--- src/rtl/pipeline_hazard_unit_pkg.sv ---
// Purpose: shared types and constants for the pipeline hazard unit.
// Holds the memory-wait FSM state enum, forwarding selects and the load encoding.
package pipeline_hazard_unit_pkg;

    typedef enum logic [1:0] {
        RUN      = 2'd0,
        MEM_WAIT = 2'd1,
        MEM_ERR  = 2'd2
    } hz_state_e;

    localparam logic [1:0] FWD_RF = 2'b00;
    localparam logic [1:0] FWD_W  = 2'b01;
    localparam logic [1:0] FWD_M  = 2'b10;

    localparam logic [1:0] RES_SRC_LOAD = 2'b01;

endpackage

--- src/rtl/pipeline_hazard_unit_forward_select.sv ---
// Purpose: operand forwarding select for one execute-stage source register.
// Ports: i_rs (E source), i_rd_m/i_rd_w + write enables, o_fwd (FWD_* select).
module forward_select
    import pipeline_hazard_unit_pkg::*;
(
    input  logic [4:0] i_rs,
    input  logic [4:0] i_rd_m,
    input  logic [4:0] i_rd_w,
    input  logic       i_reg_write_m,
    input  logic       i_reg_write_w,
    output logic [1:0] o_fwd
);

    logic w_hit_m;
    logic w_hit_w;

    // x0 is hardwired, so a write to it must never be forwarded
    assign w_hit_m = i_reg_write_m && (i_rd_m != 5'd0) && (i_rd_m == i_rs);
    assign w_hit_w = i_reg_write_w && (i_rd_w != 5'd0) && (i_rd_w == i_rs);

    // M holds the younger result, so it wins over W
    always_comb begin
        o_fwd = FWD_RF;
        if (w_hit_m) begin
            o_fwd = FWD_M;
        end else if (w_hit_w) begin
            o_fwd = FWD_W;
        end
    end

endmodule

--- src/rtl/pipeline_hazard_unit.sv ---
// Purpose: RISC-V pipeline hazard unit: forwarding, load-use stall, branch
// flush and data-memory wait/timeout FSM.
// Ports: clk, rst (sync, active-high); register ids Rs1D/Rs2D/Rs1E/Rs2E/RDE/
// RDM/RDW; RegWriteM/W, ResultSrcE, PCSrcE, MemReqM/MemAckM in;
// StallF/D/E/M, FlushD/E/W, ForwardAE/BE, MemErr out.
// Optional: HAZARD_PERF_CNT_EN adds saturating StallCnt/FlushCnt outputs.
module pipeline_hazard_unit
    import pipeline_hazard_unit_pkg::*;
#(
    parameter int MEM_TIMEOUT = 15,
    parameter int CNT_W       = 32
) (
    input  logic             clk,
    input  logic             rst,
    input  logic [4:0]       Rs1D,
    input  logic [4:0]       Rs2D,
    input  logic [4:0]       Rs1E,
    input  logic [4:0]       Rs2E,
    input  logic [4:0]       RDE,
    input  logic [4:0]       RDM,
    input  logic [4:0]       RDW,
    input  logic             RegWriteM,
    input  logic             RegWriteW,
    input  logic [1:0]       ResultSrcE,
    input  logic             PCSrcE,
    input  logic             MemReqM,
    input  logic             MemAckM,
    output logic             StallF,
    output logic             StallD,
    output logic             StallE,
    output logic             StallM,
    output logic             FlushD,
    output logic             FlushE,
    output logic             FlushW,
    output logic [1:0]       ForwardAE,
    output logic [1:0]       ForwardBE,
    output logic             MemErr
`ifdef HAZARD_PERF_CNT_EN
    ,
    output logic [CNT_W-1:0] StallCnt,
    output logic [CNT_W-1:0] FlushCnt
`endif
);

    localparam int WAIT_W = $clog2(MEM_TIMEOUT + 1);

    hz_state_e         r_state;
    hz_state_e         w_state_nxt;
    logic [WAIT_W-1:0] r_wait_cnt;
    logic [WAIT_W-1:0] w_wait_nxt;
    logic              w_mem_stall;
    logic              w_lwstall;
    logic [1:0]        w_fwd_a;
    logic [1:0]        w_fwd_b;

    forward_select u_fwd_a (
        .i_rs          (Rs1E),
        .i_rd_m        (RDM),
        .i_rd_w        (RDW),
        .i_reg_write_m (RegWriteM),
        .i_reg_write_w (RegWriteW),
        .o_fwd         (w_fwd_a)
    );

    forward_select u_fwd_b (
        .i_rs          (Rs2E),
        .i_rd_m        (RDM),
        .i_rd_w        (RDW),
        .i_reg_write_m (RegWriteM),
        .i_reg_write_w (RegWriteW),
        .o_fwd         (w_fwd_b)
    );

    assign w_lwstall = (ResultSrcE == RES_SRC_LOAD) && (RDE != 5'd0)
                    && ((RDE == Rs1D) || (RDE == Rs2D));

    always_ff @(posedge clk) begin
        if (rst) begin
            r_state    <= RUN;
            r_wait_cnt <= '0;
        end else begin
            r_state    <= w_state_nxt;
            r_wait_cnt <= w_wait_nxt;
        end
    end

    // The stall is asserted in the request cycle itself, so the M-stage
    // instruction never advances past an unacknowledged access.
    always_comb begin
        w_state_nxt = r_state;
        w_wait_nxt  = r_wait_cnt;
        w_mem_stall = 1'b0;
        case (r_state)
            RUN: begin
                if (MemReqM && !MemAckM) begin
                    w_mem_stall = 1'b1;
                    w_state_nxt = MEM_WAIT;
                    w_wait_nxt  = WAIT_W'(1);
                end
            end
            MEM_WAIT: begin
                if (MemAckM) begin
                    w_state_nxt = RUN;
                    w_wait_nxt  = '0;
                end else begin
                    w_mem_stall = 1'b1;
                    if (r_wait_cnt == WAIT_W'(MEM_TIMEOUT)) begin
                        w_state_nxt = MEM_ERR;
                    end else begin
                        w_wait_nxt = r_wait_cnt + WAIT_W'(1);
                    end
                end
            end
            MEM_ERR: begin
                w_mem_stall = 1'b1;
            end
            default: begin
                w_state_nxt = RUN;
                w_wait_nxt  = '0;
            end
        endcase
    end

    // Priority: reset, memory wait, branch flush, load-use stall
    always_comb begin
        StallF = 1'b0;
        StallD = 1'b0;
        StallE = 1'b0;
        StallM = 1'b0;
        FlushD = 1'b0;
        FlushE = 1'b0;
        FlushW = 1'b0;
        if (rst) begin
            FlushD = 1'b1;
            FlushE = 1'b1;
            FlushW = 1'b1;
        end else if (w_mem_stall) begin
            StallF = 1'b1;
            StallD = 1'b1;
            StallE = 1'b1;
            StallM = 1'b1;
            FlushW = 1'b1;
        end else if (PCSrcE) begin
            FlushD = 1'b1;
            FlushE = 1'b1;
        end else if (w_lwstall) begin
            StallF = 1'b1;
            StallD = 1'b1;
            FlushE = 1'b1;
        end
    end

    assign ForwardAE = rst ? FWD_RF : w_fwd_a;
    assign ForwardBE = rst ? FWD_RF : w_fwd_b;
    assign MemErr    = (r_state == MEM_ERR);

`ifdef HAZARD_PERF_CNT_EN
    logic [CNT_W-1:0] r_stall_cnt;
    logic [CNT_W-1:0] r_flush_cnt;

    always_ff @(posedge clk) begin
        if (rst) begin
            r_stall_cnt <= '0;
            r_flush_cnt <= '0;
        end else begin
            if (StallF && (r_stall_cnt != '1)) begin
                r_stall_cnt <= r_stall_cnt + CNT_W'(1);
            end
            if (FlushE && (r_flush_cnt != '1)) begin
                r_flush_cnt <= r_flush_cnt + CNT_W'(1);
            end
        end
    end

    assign StallCnt = r_stall_cnt;
    assign FlushCnt = r_flush_cnt;
`endif

endmodule
--- config.mk ---
export PLATFORM = ihp-sg13g2
export DESIGN_NAME = pipeline_hazard_unit
export DESIGN_NICKNAME = d
export VERILOG_FILES = /design/src/rtl/pipeline_hazard_unit_pkg.sv /design/src/rtl/pipeline_hazard_unit_forward_select.sv /design/src/rtl/pipeline_hazard_unit.sv
export SDC_FILE = /design/constraint.sdc
export NUM_CORES = 1
export LEC_CHECK = 0
export ABC_AREA = 1
export BUFFER_PORTS_ARGS = -buffer_cell sg13g2_buf_2
export CORE_AREA = 22 22 85 88
export DETAILED_ROUTE_END_ITERATION = 12
export DIE_AREA = 0 0 107 110
export GPL_ROUTABILITY_DRIVEN = 0
export PLACE_DENSITY = 0.76
export SLEW_MARGIN = 30
export SYNTH_ARGS = -nofsm -noshare
export SYNTH_HDL_FRONTEND = slang
export SYNTH_SLANG_ARGS = --single-unit
--- constraint.sdc ---
create_clock -name clk -period 1.5 [get_ports clk]
set_input_delay 0.3 -clock clk [delete_from_list [all_inputs] [get_ports clk]]
set_output_delay 0.3 -clock clk [all_outputs]
set_load 0.005 [all_outputs]
# ---- Word-level counts from Yosys, hierarchy flattened
# Cells that the tools add are included.
dict set report totals {
  in_bits 44
  reg_bits 6
  out_inout_bits 12
  word_cells 64
}
dict set report classes {
  add_sub_neg 1
  n_eq_ne 13
  n_mux 30
  n_reduce_logical 17
  bitwise_logic 1
}
# op count
set op_table {}
lappend op_table {{== test 5 bit} 6}
lappend op_table {{two-way mux 1 bit} 17}
lappend op_table {{nonzero test 5 bit} 3}
lappend op_table {{two-way mux 2 bit} 7}
lappend op_table {{two-way mux 4 bit} 3}
lappend op_table {{one-hot mux 4 bit (3 select lines)} 1}
lappend op_table {{logical AND 1 bit} 9}
lappend op_table {{inequality test 3 bit (second input constant)} 2}
lappend op_table {{one-hot mux 2 bit (3 select lines)} 1}
lappend op_table {{AND reduction 3 bit} 2}
lappend op_table {{adder 4 x 1 -> 4 bit (second input constant)} 1}
lappend op_table {{== test 2 x 1 -> 1 bit (second input constant)} 2}
lappend op_table {{== test 4 bit (second input constant)} 1}
lappend op_table {{one-hot mux 1 bit (3 select lines)} 1}
lappend op_table {{== test 2 bit (second input constant)} 1}
lappend op_table {{logical NOT 2 bit} 1}
lappend op_table {{inequality test 2 bit (second input constant)} 1}
lappend op_table {{logical NOT 1 bit} 1}
lappend op_table {{logical OR 1 bit} 1}
lappend op_table {{NOT 1 bit} 1}

# ---- Longest topological paths before layout
# Gate-level depths: netlist of run 1.
dict set report logic_depth {
  word_depth 7
  mapped_depth 8
  depth_no_buf 7
}

# ---- Modules after synthesis
# A second synthesis of run 1 with hierarchy kept.
dict set report hier_totals {
  cells_unflattened 170
  area_unflattened_um2 1721.8
}
# mod seq_area_each_um2 area_per_inst_um2 cells_each instances
set modules_own_cells {}
lappend modules_own_cells {pipeline_hazard_unit 293.9 999.7 84 1}
lappend modules_own_cells {forward_select 0.0 361.0 43 2}

# ---- Least setup slack after synthesis of run 1
# Ideal clock, no wire load.
dict set report synth_timing {
  path_kind {input-to-output}
  startpoint {in MemAckM}
  endpoint {out StallF}
  t_arrival_ns 0.769
  required_ns 1.200
  slack_ns 0.431
  stages 6
  cell_sequence {nor3_2 -> inv_2 -> nand2_2 -> nand2_2 -> nand2_1 -> buf_1}
}
dict set report synth_via {
  elab_chain_len 6
  word_cells_on_any_way 7
}
# item line
set synth_rtl {}
lappend synth_rtl {{start: declaration} pipeline_hazard_unit.sv:27} ;# input logic MemAckM,
lappend synth_rtl {{logical NOT 1 bit} pipeline_hazard_unit.sv:95} ;# if (MemReqM && !MemAckM) begin
lappend synth_rtl {{logical AND 1 bit} pipeline_hazard_unit.sv:95}
lappend synth_rtl {{two-way mux 1 bit} pipeline_hazard_unit.sv:95}
lappend synth_rtl {{one-hot mux 1 bit (3 select lines) *} pipeline_hazard_unit.sv:93} ;# case (r_state)
lappend synth_rtl {{two-way mux 1 bit * (2 in series)} n/a}
lappend synth_rtl {{end: declaration} pipeline_hazard_unit.sv:28} ;# output logic StallF,
# Mark *: on every way between the ends. The rest lies on a longest branch, timed or not.

# ---- Worst setup path after layout of run 1
dict set report layout_timing {
  startpoint {in Rs2E[2]}
  endpoint {out ForwardBE[0]}
}
dict set report layout_via {
  elab_chain_len 5
  word_cells_on_any_way 7
}
# item line
set layout_rtl {}
lappend layout_rtl {{start: declaration} pipeline_hazard_unit.sv:18} ;# input logic [4:0] Rs2E,
lappend layout_rtl {{== test 5 bit} pipeline_hazard_unit_forward_select.sv:19} ;# assign w_hit_w = i_reg_write_w && (i_rd_w != 5'd0) && (i_rd_w == i_rs);
lappend layout_rtl {{logical AND 1 bit} pipeline_hazard_unit_forward_select.sv:19}
lappend layout_rtl {{two-way mux 1 bit} pipeline_hazard_unit_forward_select.sv:26} ;# end else if (w_hit_w) begin
lappend layout_rtl {{two-way mux 2 bit *} pipeline_hazard_unit_forward_select.sv:24} ;# if (w_hit_m) begin
lappend layout_rtl {{two-way mux 2 bit *} pipeline_hazard_unit.sv:154} ;# assign ForwardBE = rst ? FWD_RF : w_fwd_b;
lappend layout_rtl {{end: declaration} pipeline_hazard_unit.sv:36} ;# output logic [1:0] ForwardBE,
# Marks and branches as above.

==> results of run 1 <==
==> worst max-delay path: cells and delay by family <==
kind          cells  cell delay, ns
xor+xnor          1            0.10
buf+inv           2            0.16
simple gates      3            0.34
==> flip-flops by register name, summed over array words and instances, names as in the netlist <==
register    flops
r_wait_cnt      4
r_state         2
==> worst min-delay path by stage <==
stage                              from            end  slack, ns
after floorplan           r_wait_cnt[3]  r_wait_cnt[3]       0.26
after global routing      r_wait_cnt[3]  r_wait_cnt[3]       0.33
after global placement    r_wait_cnt[3]  r_wait_cnt[3]       0.28
after CTS                 r_wait_cnt[3]  r_wait_cnt[3]       0.29
after detailed placement  r_wait_cnt[3]  r_wait_cnt[3]       0.28
final                     r_wait_cnt[3]  r_wait_cnt[3]       0.29
==> synthesized netlist by cell type (all sizes together) <==
library cell,number,area [um2]
nand2b,2,23.6
and2,2,18.1
nand2,17,138
nor2b,2,21.8
tiehi,1,7.26
nor3,11,122
inv,13,79.8
nor2,16,120
buf,3,21.8
nand3,7,63.5
nor4,2,21.8
xnor2,18,261
a22oi,3,32.5
dfrbpq,6,294
a21oi,8,78.0
xor2,13,189
o21ai,1,9.07
==> layer usage <==
metal	track usage (%)	wire, um	up-vias
Metal5	0	5	-
Metal4	0	47	2
Metal3	7.10	1620	13
Metal2	12.4	2310	359
Metal1	-	-	522
==> where the power goes <==
group	switching [mW]	internal, mW
registers	0.00353	0.222
logic	0.0735	0.0814
clock network	0.0358	0.0393
total	0.113	0.343
==> stage by stage <==
step,utilization [%],hold WS (ns)
after floorplan,-,0.264
after global placement,50.2,0.276
after detailed placement,50.2,0.282
after CTS,50.9,0.294
after global routing,50.9,0.326
final,50.9,0.291
==> cell families (layout without fill, tap and decap cells) <==
group	after synthesis	in the layout
flops	6	6
compound gates	12	12
other cells	1	6
simple gates	59	59
buf+inv	16	73
xor+xnor	31	31
==> layout make-up <==
class                   count  area (um2)  share of cell area, %
clock buffers               3        27.2                   1.32
multi-input cells         102        1100                   53.4
repair buffers             57         513                   25.0
tie cells                   6        43.5                   2.12
flip-flops and latches      6         294                   14.3
inverters                  13        79.8                   3.88
==> results.sh, run 1 <==
export IMPL_antenna_found_initial=0
export IMPL_leakagePower_nw=132
export IMPL_cts_tree="built"
export IMPL_timing_fmax_mhz=822
export IMPL_core_um2=4040
export IMPL_syn_area_per_cell_um2=12.0
export IMPL_r2r_slack_ns=0.54
export IMPL_drc=0
export IMPL_synth_compound_area_share_pct=7.97
export IMPL_r2r_start="r_state[0]"
export IMPL_ant_nets=0
export IMPL_vias=896
export IMPL_startpoint="Rs2E[2]"
export IMPL_root_buffer="buf_2"
export IMPL_drv_fanout=0
export IMPL_grt_use_total_pct=4.74
export IMPL_die_w_um=107
export IMPL_cp_endpoint="ForwardBE[0]"
export IMPL_slew_headroom_pct=94.7
export IMPL_synthMuxAreaShare_pct=0
export IMPL_worstReg2RegEnd="r_wait_cnt[0]"
export IMPL_yosys_cell_types_count=25
export IMPL_clock_skew_ns=0.00432
export IMPL_cts_sinks=6
export IMPL_hold_buffers=0
export IMPL_first_iter_violations=46
export IMPL_dp_slack_ns=0.271
export IMPL_status="finished, final reports clean"
export IMPL_globalRouteOverflowTotal=0
export IMPL_layout_nets=233
export IMPL_grt_pass1_vias=967
export IMPL_cp_max_fo=2
export IMPL_die_area_um2=11800
export IMPL_fin_cells=187
export IMPL_worstPathCellList="buf_2 -> xor2_1 -> nor4_1 -> nand3_1 -> nor2_1 -> buf_2"
export IMPL_layout_min_cycle_time_ns=1.22
export IMPL_cts_buffer_depth=2
export IMPL_setup_viol_count_final=0
export IMPL_drv_slew=0
export IMPL_synth_comb_area_leader="simple AND/OR/NAND/NOR gates"
export IMPL_clk_pin_slew_ns=0.04
export IMPL_min_path_cells=2
export IMPL_hpwlAfterDp_um=3680
export IMPL_critPathArrivalTime_ns=0.92
export IMPL_synth_simple_area_share_pct=35.2
export IMPL_worst_setup_path_end_kind="output port"
export IMPL_row_count=17
export IMPL_htreeDepth=1
export IMPL_cts_setup_buffers=0
export IMPL_cts_buffers_inserted=3
export IMPL_yosysWarnings=1
export IMPL_placed_cell_area_um2=2030
export IMPL_p_total_mw=0.456
export IMPL_powerDensity_nw_per_um2=222
export IMPL_tapCellCount=0
export IMPL_finalSetupTns_ns=0
export IMPL_reg2reg_depth=8
export IMPL_fp_dieH_um=110
export IMPL_required_ns=1.20
export IMPL_n_fill_cell=257
export IMPL_netlist_area_um2=1500
export IMPL_insertion_delay_ns=0.14
export IMPL_drt_vias_per_instance=4.79
export IMPL_finalCritPeriodShare_pct=81.1
export IMPL_worst_slew_pin_slew_ns=0.134
export IMPL_fin_ws_ns=0.283
export IMPL_cp_slowest_stage_delay_ns=0.15
export IMPL_grt_pass1_wl_um=5980
export IMPL_final_area_um2=2060
export IMPL_syn2layout_area_growth_pct=37.0
export IMPL_holdCritPathClass="register to register"
export IMPL_ys_seq_area_share_pct=19.6
export IMPL_ctsResizeCount=0
export IMPL_diodes=0
export IMPL_cp_start_kind="input port"
export IMPL_layout_drive_gt1_share_pct=38.5
export IMPL_grt_setup_unrepaired="no"
export IMPL_final_cell_mix="buf_2, xnor2_1, nor2_1"
export IMPL_ys_ff_latch=6
export IMPL_path_common_cell="buf_2"
export IMPL_grt_start_max_net_pins=7
export IMPL_hold_viol=0
export IMPL_dp_cells=184
export IMPL_dr_pass1_iters=4
export IMPL_critPathSlowestCell="nor4_1"
export IMPL_initial_core_util_pct=37.1
export IMPL_max_cap_violations=0
export IMPL_synth_xor_area_share_pct=30.0
export IMPL_wl_per_cell_um=21.3
export IMPL_final_common_cell="buf_2"
export IMPL_synthCells=125
export IMPL_wl_um=3980
export IMPL_ios=56
export IMPL_peakVddDrop_mv=0.900
export IMPL_setup_worst_path_class="input port to output port"
export IMPL_numPortBuffers=55
Note: power is estimated with default switching activity, not from simulation.
==> run 2: changes to the inputs <==
==> constraint.sdc (replaced) <==
create_clock -name clk -period 1.2 [get_ports clk]
set_input_delay 0.24 -clock clk [delete_from_list [all_inputs] [get_ports clk]]
set_output_delay 0.24 -clock clk [all_outputs]
set_load 0.005 [all_outputs]
==> results.sh, run 2 (synthesis results as in run 1) <==
export IMPL_hpwlAfterDp_um=3690
export IMPL_die_area_um2=11800
export IMPL_drt_vias_per_instance=4.90
export IMPL_cp_start_kind="input port"
export IMPL_syn2layout_area_growth_pct=37.7
export IMPL_grt_use_total_pct=4.93
export IMPL_drv_slew=0
export IMPL_grt_pass1_wl_um=6140
export IMPL_diodes=0
export IMPL_switching_share_pct=24.9
export IMPL_r2r_start="r_state[0]"
export IMPL_setup_worst_path_class="input port to output port"
export IMPL_setup_viol_count_final=0
export IMPL_layout_min_cycle_time_ns=1.11
export IMPL_numPortBuffers=55
export IMPL_n_fill_cell=261
export IMPL_core_um2=4040
export IMPL_layout_drive_gt1_share_pct=40.1
export IMPL_slew_headroom_pct=94.8
export IMPL_hold_buffers=0
export IMPL_holdCritPathClass="register to register"
export IMPL_first_iter_violations=61
export IMPL_row_count=17
export IMPL_critPathSlowestCell="nor4_1"
export IMPL_grt_start_max_net_pins=7
export IMPL_path_common_cell="buf_2"
export IMPL_critPathArrivalTime_ns=0.87
export IMPL_hold_viol=0
export IMPL_startpoint="Rs2E[2]"
export IMPL_combPwrFrac_pct=34.3
export IMPL_final_area_um2=2070
export IMPL_clk_pin_slew_ns=0.04
export IMPL_fp_dieH_um=110
export IMPL_p_int_mw=0.430
export IMPL_finalCritPeriodShare_pct=92.3
export IMPL_cts_buffer_depth=2
export IMPL_peakVddDrop_mv=0.643
export IMPL_vias=917
export IMPL_drc=0
export IMPL_globalRouteOverflowTotal=0
export IMPL_worst_slew_pin_slew_ns=0.131
export IMPL_placed_cell_area_um2=2030
export IMPL_drv_fanout=0
export IMPL_cts_sinks=6
export IMPL_die_w_um=107
export IMPL_tapCellCount=0
export IMPL_final_common_cell="buf_2"
export IMPL_metal4_usage_pct=0
export IMPL_largest_reg_flops=4
export IMPL_worstPathCellList="buf_2 -> xor2_1 -> nor4_1 -> nand3_1 -> nor2_1 -> buf_2"
export IMPL_antenna_found_initial=0
export IMPL_ant_nets=0
export IMPL_regMostFlops="r_wait_cnt"
export IMPL_metal2_usage_pct=13.2
export IMPL_hold_start="r_wait_cnt[3]"
export IMPL_cts_tree="built"
export IMPL_timing_fmax_mhz=903
export IMPL_root_buffer="buf_2"
export IMPL_wl_um=4120
export IMPL_final_cell_mix="buf_2, xnor2_1, nor2_1"
export IMPL_dr_pass1_iters=6
export IMPL_cp_max_fo=2
export IMPL_clock_skew_ns=0.00401
export IMPL_power_share_clock_pct=16.3
export IMPL_p_seq_share_pct=49.4
export IMPL_p_sw_mw=0.143
export IMPL_initial_core_util_pct=37.1
export IMPL_grt_setup_unrepaired="no"
export IMPL_use_metal3_pct=7.20
export IMPL_max_cap_violations=0
export IMPL_top_usage_layer="Metal2"
export IMPL_leakagePower_nw=131
export IMPL_cp_slowest_stage_delay_ns=0.16
export IMPL_finalSetupTns_ns=0
export IMPL_status="finished, final reports clean"
export IMPL_grt_pass1_vias=964
export IMPL_reg_top3="r_wait_cnt: 4 flops, r_state: 2 flops"
export IMPL_required_ns=0.96
export IMPL_insertion_delay_ns=0.14
export IMPL_wl_per_cell_um=22.0
export IMPL_ios=56
export IMPL_layout_nets=233
export IMPL_cts_buffers_inserted=3
export IMPL_powerDensity_nw_per_um2=277
export IMPL_worst_setup_path_end_kind="output port"
export IMPL_cts_setup_buffers=0
export IMPL_htreeDepth=1
export IMPL_ctsResizeCount=0
==> run 2: cell count changes in the layout (fill, tap and decap cells not counted) <==
cell and delta:
dfrbpq_2 +1, nor2_2 +1, a21oi_1 -1, nor2_1 -1, dfrbpq_1 -1, a21oi_2 +1
==> run 2: worst paths after layout <==
path / depth (start not counted) / to / slack [ns]
worst min register to register: 2 / r_wait_cnt[3] / 0.29
worst max-delay path: 6 / ForwardBE[0] / 0.09
worst max register to register: 8 / r_wait_cnt[0] / 0.28
worst min-delay path: 2 / r_wait_cnt[3] / 0.29
==> run 2: area by class of cell <==
type / count / area [um2] / share of cell area [%]
tie: 6 / 43.5 / 2.11
multi-input combinational: 102 / 1110 / 53.6
clock buffer: 3 / 27.2 / 1.32
sequential: 6 / 296 / 14.3
timing repair buffer: 57 / 513 / 24.8
inverter: 13 / 79.8 / 3.86
==> run 2: per-stage QoR <==
stage / setup WS, ns / instances / hold WS (ns) / utilization [%] / power (mW)
floorplan: 0.251 / 130 / 0.264 / - / 0.385
CTS: 0.0504 / 187 / 0.291 / 50.9 / 0.574
global route: 0.0184 / 187 / 0.314 / 51.1 / 0.608
finish: 0.0928 / 187 / 0.287 / 51.1 / 0.572
detailed placement: 0.0967 / 184 / 0.279 / 50.2 / 0.479
global placement: 0.0834 / 184 / 0.276 / 50.2 / 0.477
==> run 2: layer usage <==
metal | up-vias | wire, um
Metal1 | 523 | -
Metal2 | 377 | 2380
Metal3 | 17 | 1670
Metal4 | 0 | 71
Metal5 | - | 0
==> run 2: power by group through the flow <==
| stage | Combinational (mW) | Clock (mW) | Sequential [mW] |
|---|---|---|---|
| 5_1_grt | 0.217 | 0.108 | 0.283 |
| 3_3_place_gp | 0.192 | 0 | 0.285 |
| 2_1_floorplan | 0.101 | 0 | 0.284 |
| 6_report | 0.196 | 0.0934 | 0.283 |
| 3_5_place_dp | 0.194 | 0 | 0.285 |
| 4_1_cts | 0.196 | 0.0971 | 0.282 |
==> run 2: critical path: cells and delay by family <==
kind                   cells  cell delay, ns
buffers and inverters      2            0.16
XOR/XNOR                   1            0.10
AND/OR/NAND/NOR            3            0.36
==> run 3: changes to the inputs <==
--- a/config.mk
+++ b/config.mk
@@ -5,13 +5,13 @@
 export SDC_FILE = /design/constraint.sdc
 export NUM_CORES = 1
 export LEC_CHECK = 0
-export ABC_AREA = 1
+export ABC_AREA = 0
 export BUFFER_PORTS_ARGS = -buffer_cell sg13g2_buf_2
 export CORE_AREA = 22 22 85 88
 export DETAILED_ROUTE_END_ITERATION = 12
 export DIE_AREA = 0 0 107 110
 export GPL_ROUTABILITY_DRIVEN = 0
-export PLACE_DENSITY = 0.76
+export PLACE_DENSITY = 0.74
 export SLEW_MARGIN = 30
 export SYNTH_ARGS = -nofsm -noshare
 export SYNTH_HDL_FRONTEND = slang
==> results.sh, run 3 <==
export IMPL_die_area_um2=11800
export IMPL_wl_um=4570
export IMPL_wl_per_cell_um=25.8
export IMPL_cts_buffers_inserted=3
export IMPL_diodes=0
export IMPL_finalCritPeriodShare_pct=103
export IMPL_insertion_delay_ns=0.14
export IMPL_yosysWarnings=1
export IMPL_final_cell_mix="buf_2, xor2_1, buf_1"
export IMPL_numPortBuffers=55
export IMPL_row_count=17
export IMPL_tapCellCount=0
export IMPL_wl_metal4_um=193
export IMPL_setup_worst_path_class="input port to output port"
export IMPL_htreeDepth=1
export IMPL_ys_flop_type="dfrbpq_1"
export IMPL_regMostFlops="r_wait_cnt"
export IMPL_critPathTopFamily="simple AND/OR/NAND/NOR gates"
export IMPL_grt_start_max_net_pins=8
export IMPL_syn2layout_area_growth_pct=58.3
export IMPL_ys_ff_latch=6
export IMPL_dp_slack_ns=-0.0744
export IMPL_top_layer_used="Metal4"
export IMPL_drc=0
export IMPL_die_w_um=107
export IMPL_peakVddDrop_mv=1.70
export IMPL_netlist_area_um2=1410
export IMPL_worst_path_stages=6
export IMPL_max_cap_violations=0
export IMPL_reg_top3="r_wait_cnt: 4 flops, r_state: 2 flops"
export IMPL_yosys_cell_types_count=26
export IMPL_dr_pass1_iters=4
export IMPL_placed_cell_area_um2=2000
export IMPL_final_area_um2=2230
export IMPL_drv_fanout=0
export IMPL_cts_sinks=6
export IMPL_grt_pass1_vias=962
export IMPL_cp_slowest_stage_delay_ns=0.20
export IMPL_grt_pass1_wl_um=6790
export IMPL_clk_pin_slew_ns=0.04
export IMPL_fin_ws_ns=-0.0344
export IMPL_synthCells=105
export IMPL_vias=941
export IMPL_metal2Wirelength_um=2550
export IMPL_ant_nets=0
export IMPL_syn_area_per_cell_um2=13.4
export IMPL_worst_setup_path_end_kind="output port"
export IMPL_hpwlAfterDp_um=3930
export IMPL_reg2reg_depth=5
export IMPL_leakagePower_nw=129
export IMPL_synth_top_area_cell="xor2_1"
export IMPL_combPwrFrac_pct=36.5
export IMPL_holdCritPathClass="register to register"
export IMPL_powerDensity_nw_per_um2=265
export IMPL_path_common_cell="nor4_2"
export IMPL_layout_nets=223
export IMPL_layout_min_cycle_time_ns=1.23
export IMPL_fin_cells=177
export IMPL_utilization_pct=55.1
export IMPL_p_total_mw=0.591
export IMPL_core_um2=4040
export IMPL_root_buffer="buf_2"
export IMPL_drv_slew=0
export IMPL_required_ns=0.96
export IMPL_wl_metal3_um=1830
export IMPL_antenna_found_initial=0
export IMPL_p_seq_share_pct=47.4
export IMPL_cp_start_kind="input port"
export IMPL_power_share_clock_pct=16.1
export IMPL_yosysTopAreaCellShare_pct=24.8
export IMPL_min_path_cells=2
export IMPL_globalRouteOverflowTotal=0
export IMPL_timing_fmax_mhz=810
export IMPL_grt_setup_unrepaired="yes"
export IMPL_switching_share_pct=24.2
export IMPL_fp_dieH_um=110
export IMPL_hold_viol=0
export IMPL_critPathArrivalTime_ns=0.99
export IMPL_yosys_cell_count_top_type="xor2_1"
export IMPL_cts_buffer_depth=2
export IMPL_largest_reg_flops=4
export IMPL_dp_cells=173
export IMPL_initial_core_util_pct=34.8
export IMPL_drt_vias_per_instance=5.32
export IMPL_first_iter_violations=39
export IMPL_cp_num_buf_inv=2
export IMPL_p_sw_mw=0.143
export IMPL_ios=56
export IMPL_violations="negative setup slack"
export IMPL_cts_tree="built"
export IMPL_p_int_mw=0.448
export IMPL_synth_area_leaders="xor2_1, dfrbpq_1, xnor2_1, a21oi_1, or4_1"
export IMPL_critPathSlowestCell="or4_1"
export IMPL_hold_slack_ns=0.315
export IMPL_status="finished, violations left"
export IMPL_cp_max_fo=2
export IMPL_ys_top_cells_by_count="xor2_1, a21oi_1, nor3_1"
export IMPL_clock_skew_ns=0.00107
export IMPL_slew_headroom_pct=92.6
export IMPL_final_common_cell="buf_2"
export IMPL_finalSetupTns_ns=-0.0692
export IMPL_grt_use_total_pct=5.37
export IMPL_worstPathCellList="buf_8 -> or4_1 -> o21ai_1 -> nor4_2 -> nor4_2 -> buf_2"
export IMPL_ys_seq_area_share_pct=20.9
export IMPL_worst_slew_pin_slew_ns=0.186
export IMPL_layout_drive_gt1_share_pct=39.0
export IMPL_setup_viol_count_final=4
[run 3: worst register-to-register path, stage delays in order, from the launching register on]
cell and delay, ns:
dfrbpq_1 0.21, nor2_2 0.06, buf_1 0.11, a21o_1 0.20, a21o_1 0.18, nor3_1 0.11
[run 3: power by group through the flow]
| stage | Clock (mW) | Combinational, mW | Sequential (mW) |
|---|---|---|---|
| after floorplan | 0 | 0.0873 | 0.282 |
| after CTS | 0.0986 | 0.196 | 0.280 |
| after detailed placement | 0 | 0.184 | 0.283 |
| after global placement | 0 | 0.175 | 0.283 |
| after global routing | 0.106 | 0.233 | 0.280 |
| final | 0.0951 | 0.216 | 0.280 |
[run 3: layer usage]
metal   up-vias  track usage [%]
Metal4        0                0
Metal3       38             7.45
Metal5        -                0
Metal1      506                -
Metal2      397             14.9
[run 3: cell families after synthesis]
group | count (synthesis) | share of synthesized area (%)
AND/OR/NAND/NOR | 40 | 30.1
buffers and inverters | 10 | 5.03
flip-flops | 6 | 20.9
AO/OA/AOI/OAI | 18 | 12.5
other | 1 | 0.516
XOR/XNOR | 30 | 31.0
[run 3: layout make-up]
| type | instances | area, um2 |
|---|---|---|
| Sequential cell | 6 | 294 |
| Fill cell | 232 | 1810 |
| Multi-Input combinational cell | 88 | 1080 |
| Clock buffer | 3 | 27.2 |
| Timing Repair Buffer | 68 | 746 |
| Inverter | 6 | 32.7 |
| Tie cell | 6 | 43.5 |
[run 3: what timing repair did]
item | 4_1_cts | 5_1_grt
pin swaps | 10 | 9
resized for setup | 6 | 10
endpoints found under the setup margin | 4 | 8
setup buffers | 0 | 1
hold buffers | 0 | 0
[run 3: path summary, 6_finish.rpt]
kind | startpoint | endpoint | slack, ns
min reg2reg | r_wait_cnt[1] | r_wait_cnt[1] | 0.31
max | RDM[2] | ForwardAE[0] | -0.03
max reg2reg | r_state[1] | r_wait_cnt[1] | 0.21
min | r_wait_cnt[1] | r_wait_cnt[1] | 0.31
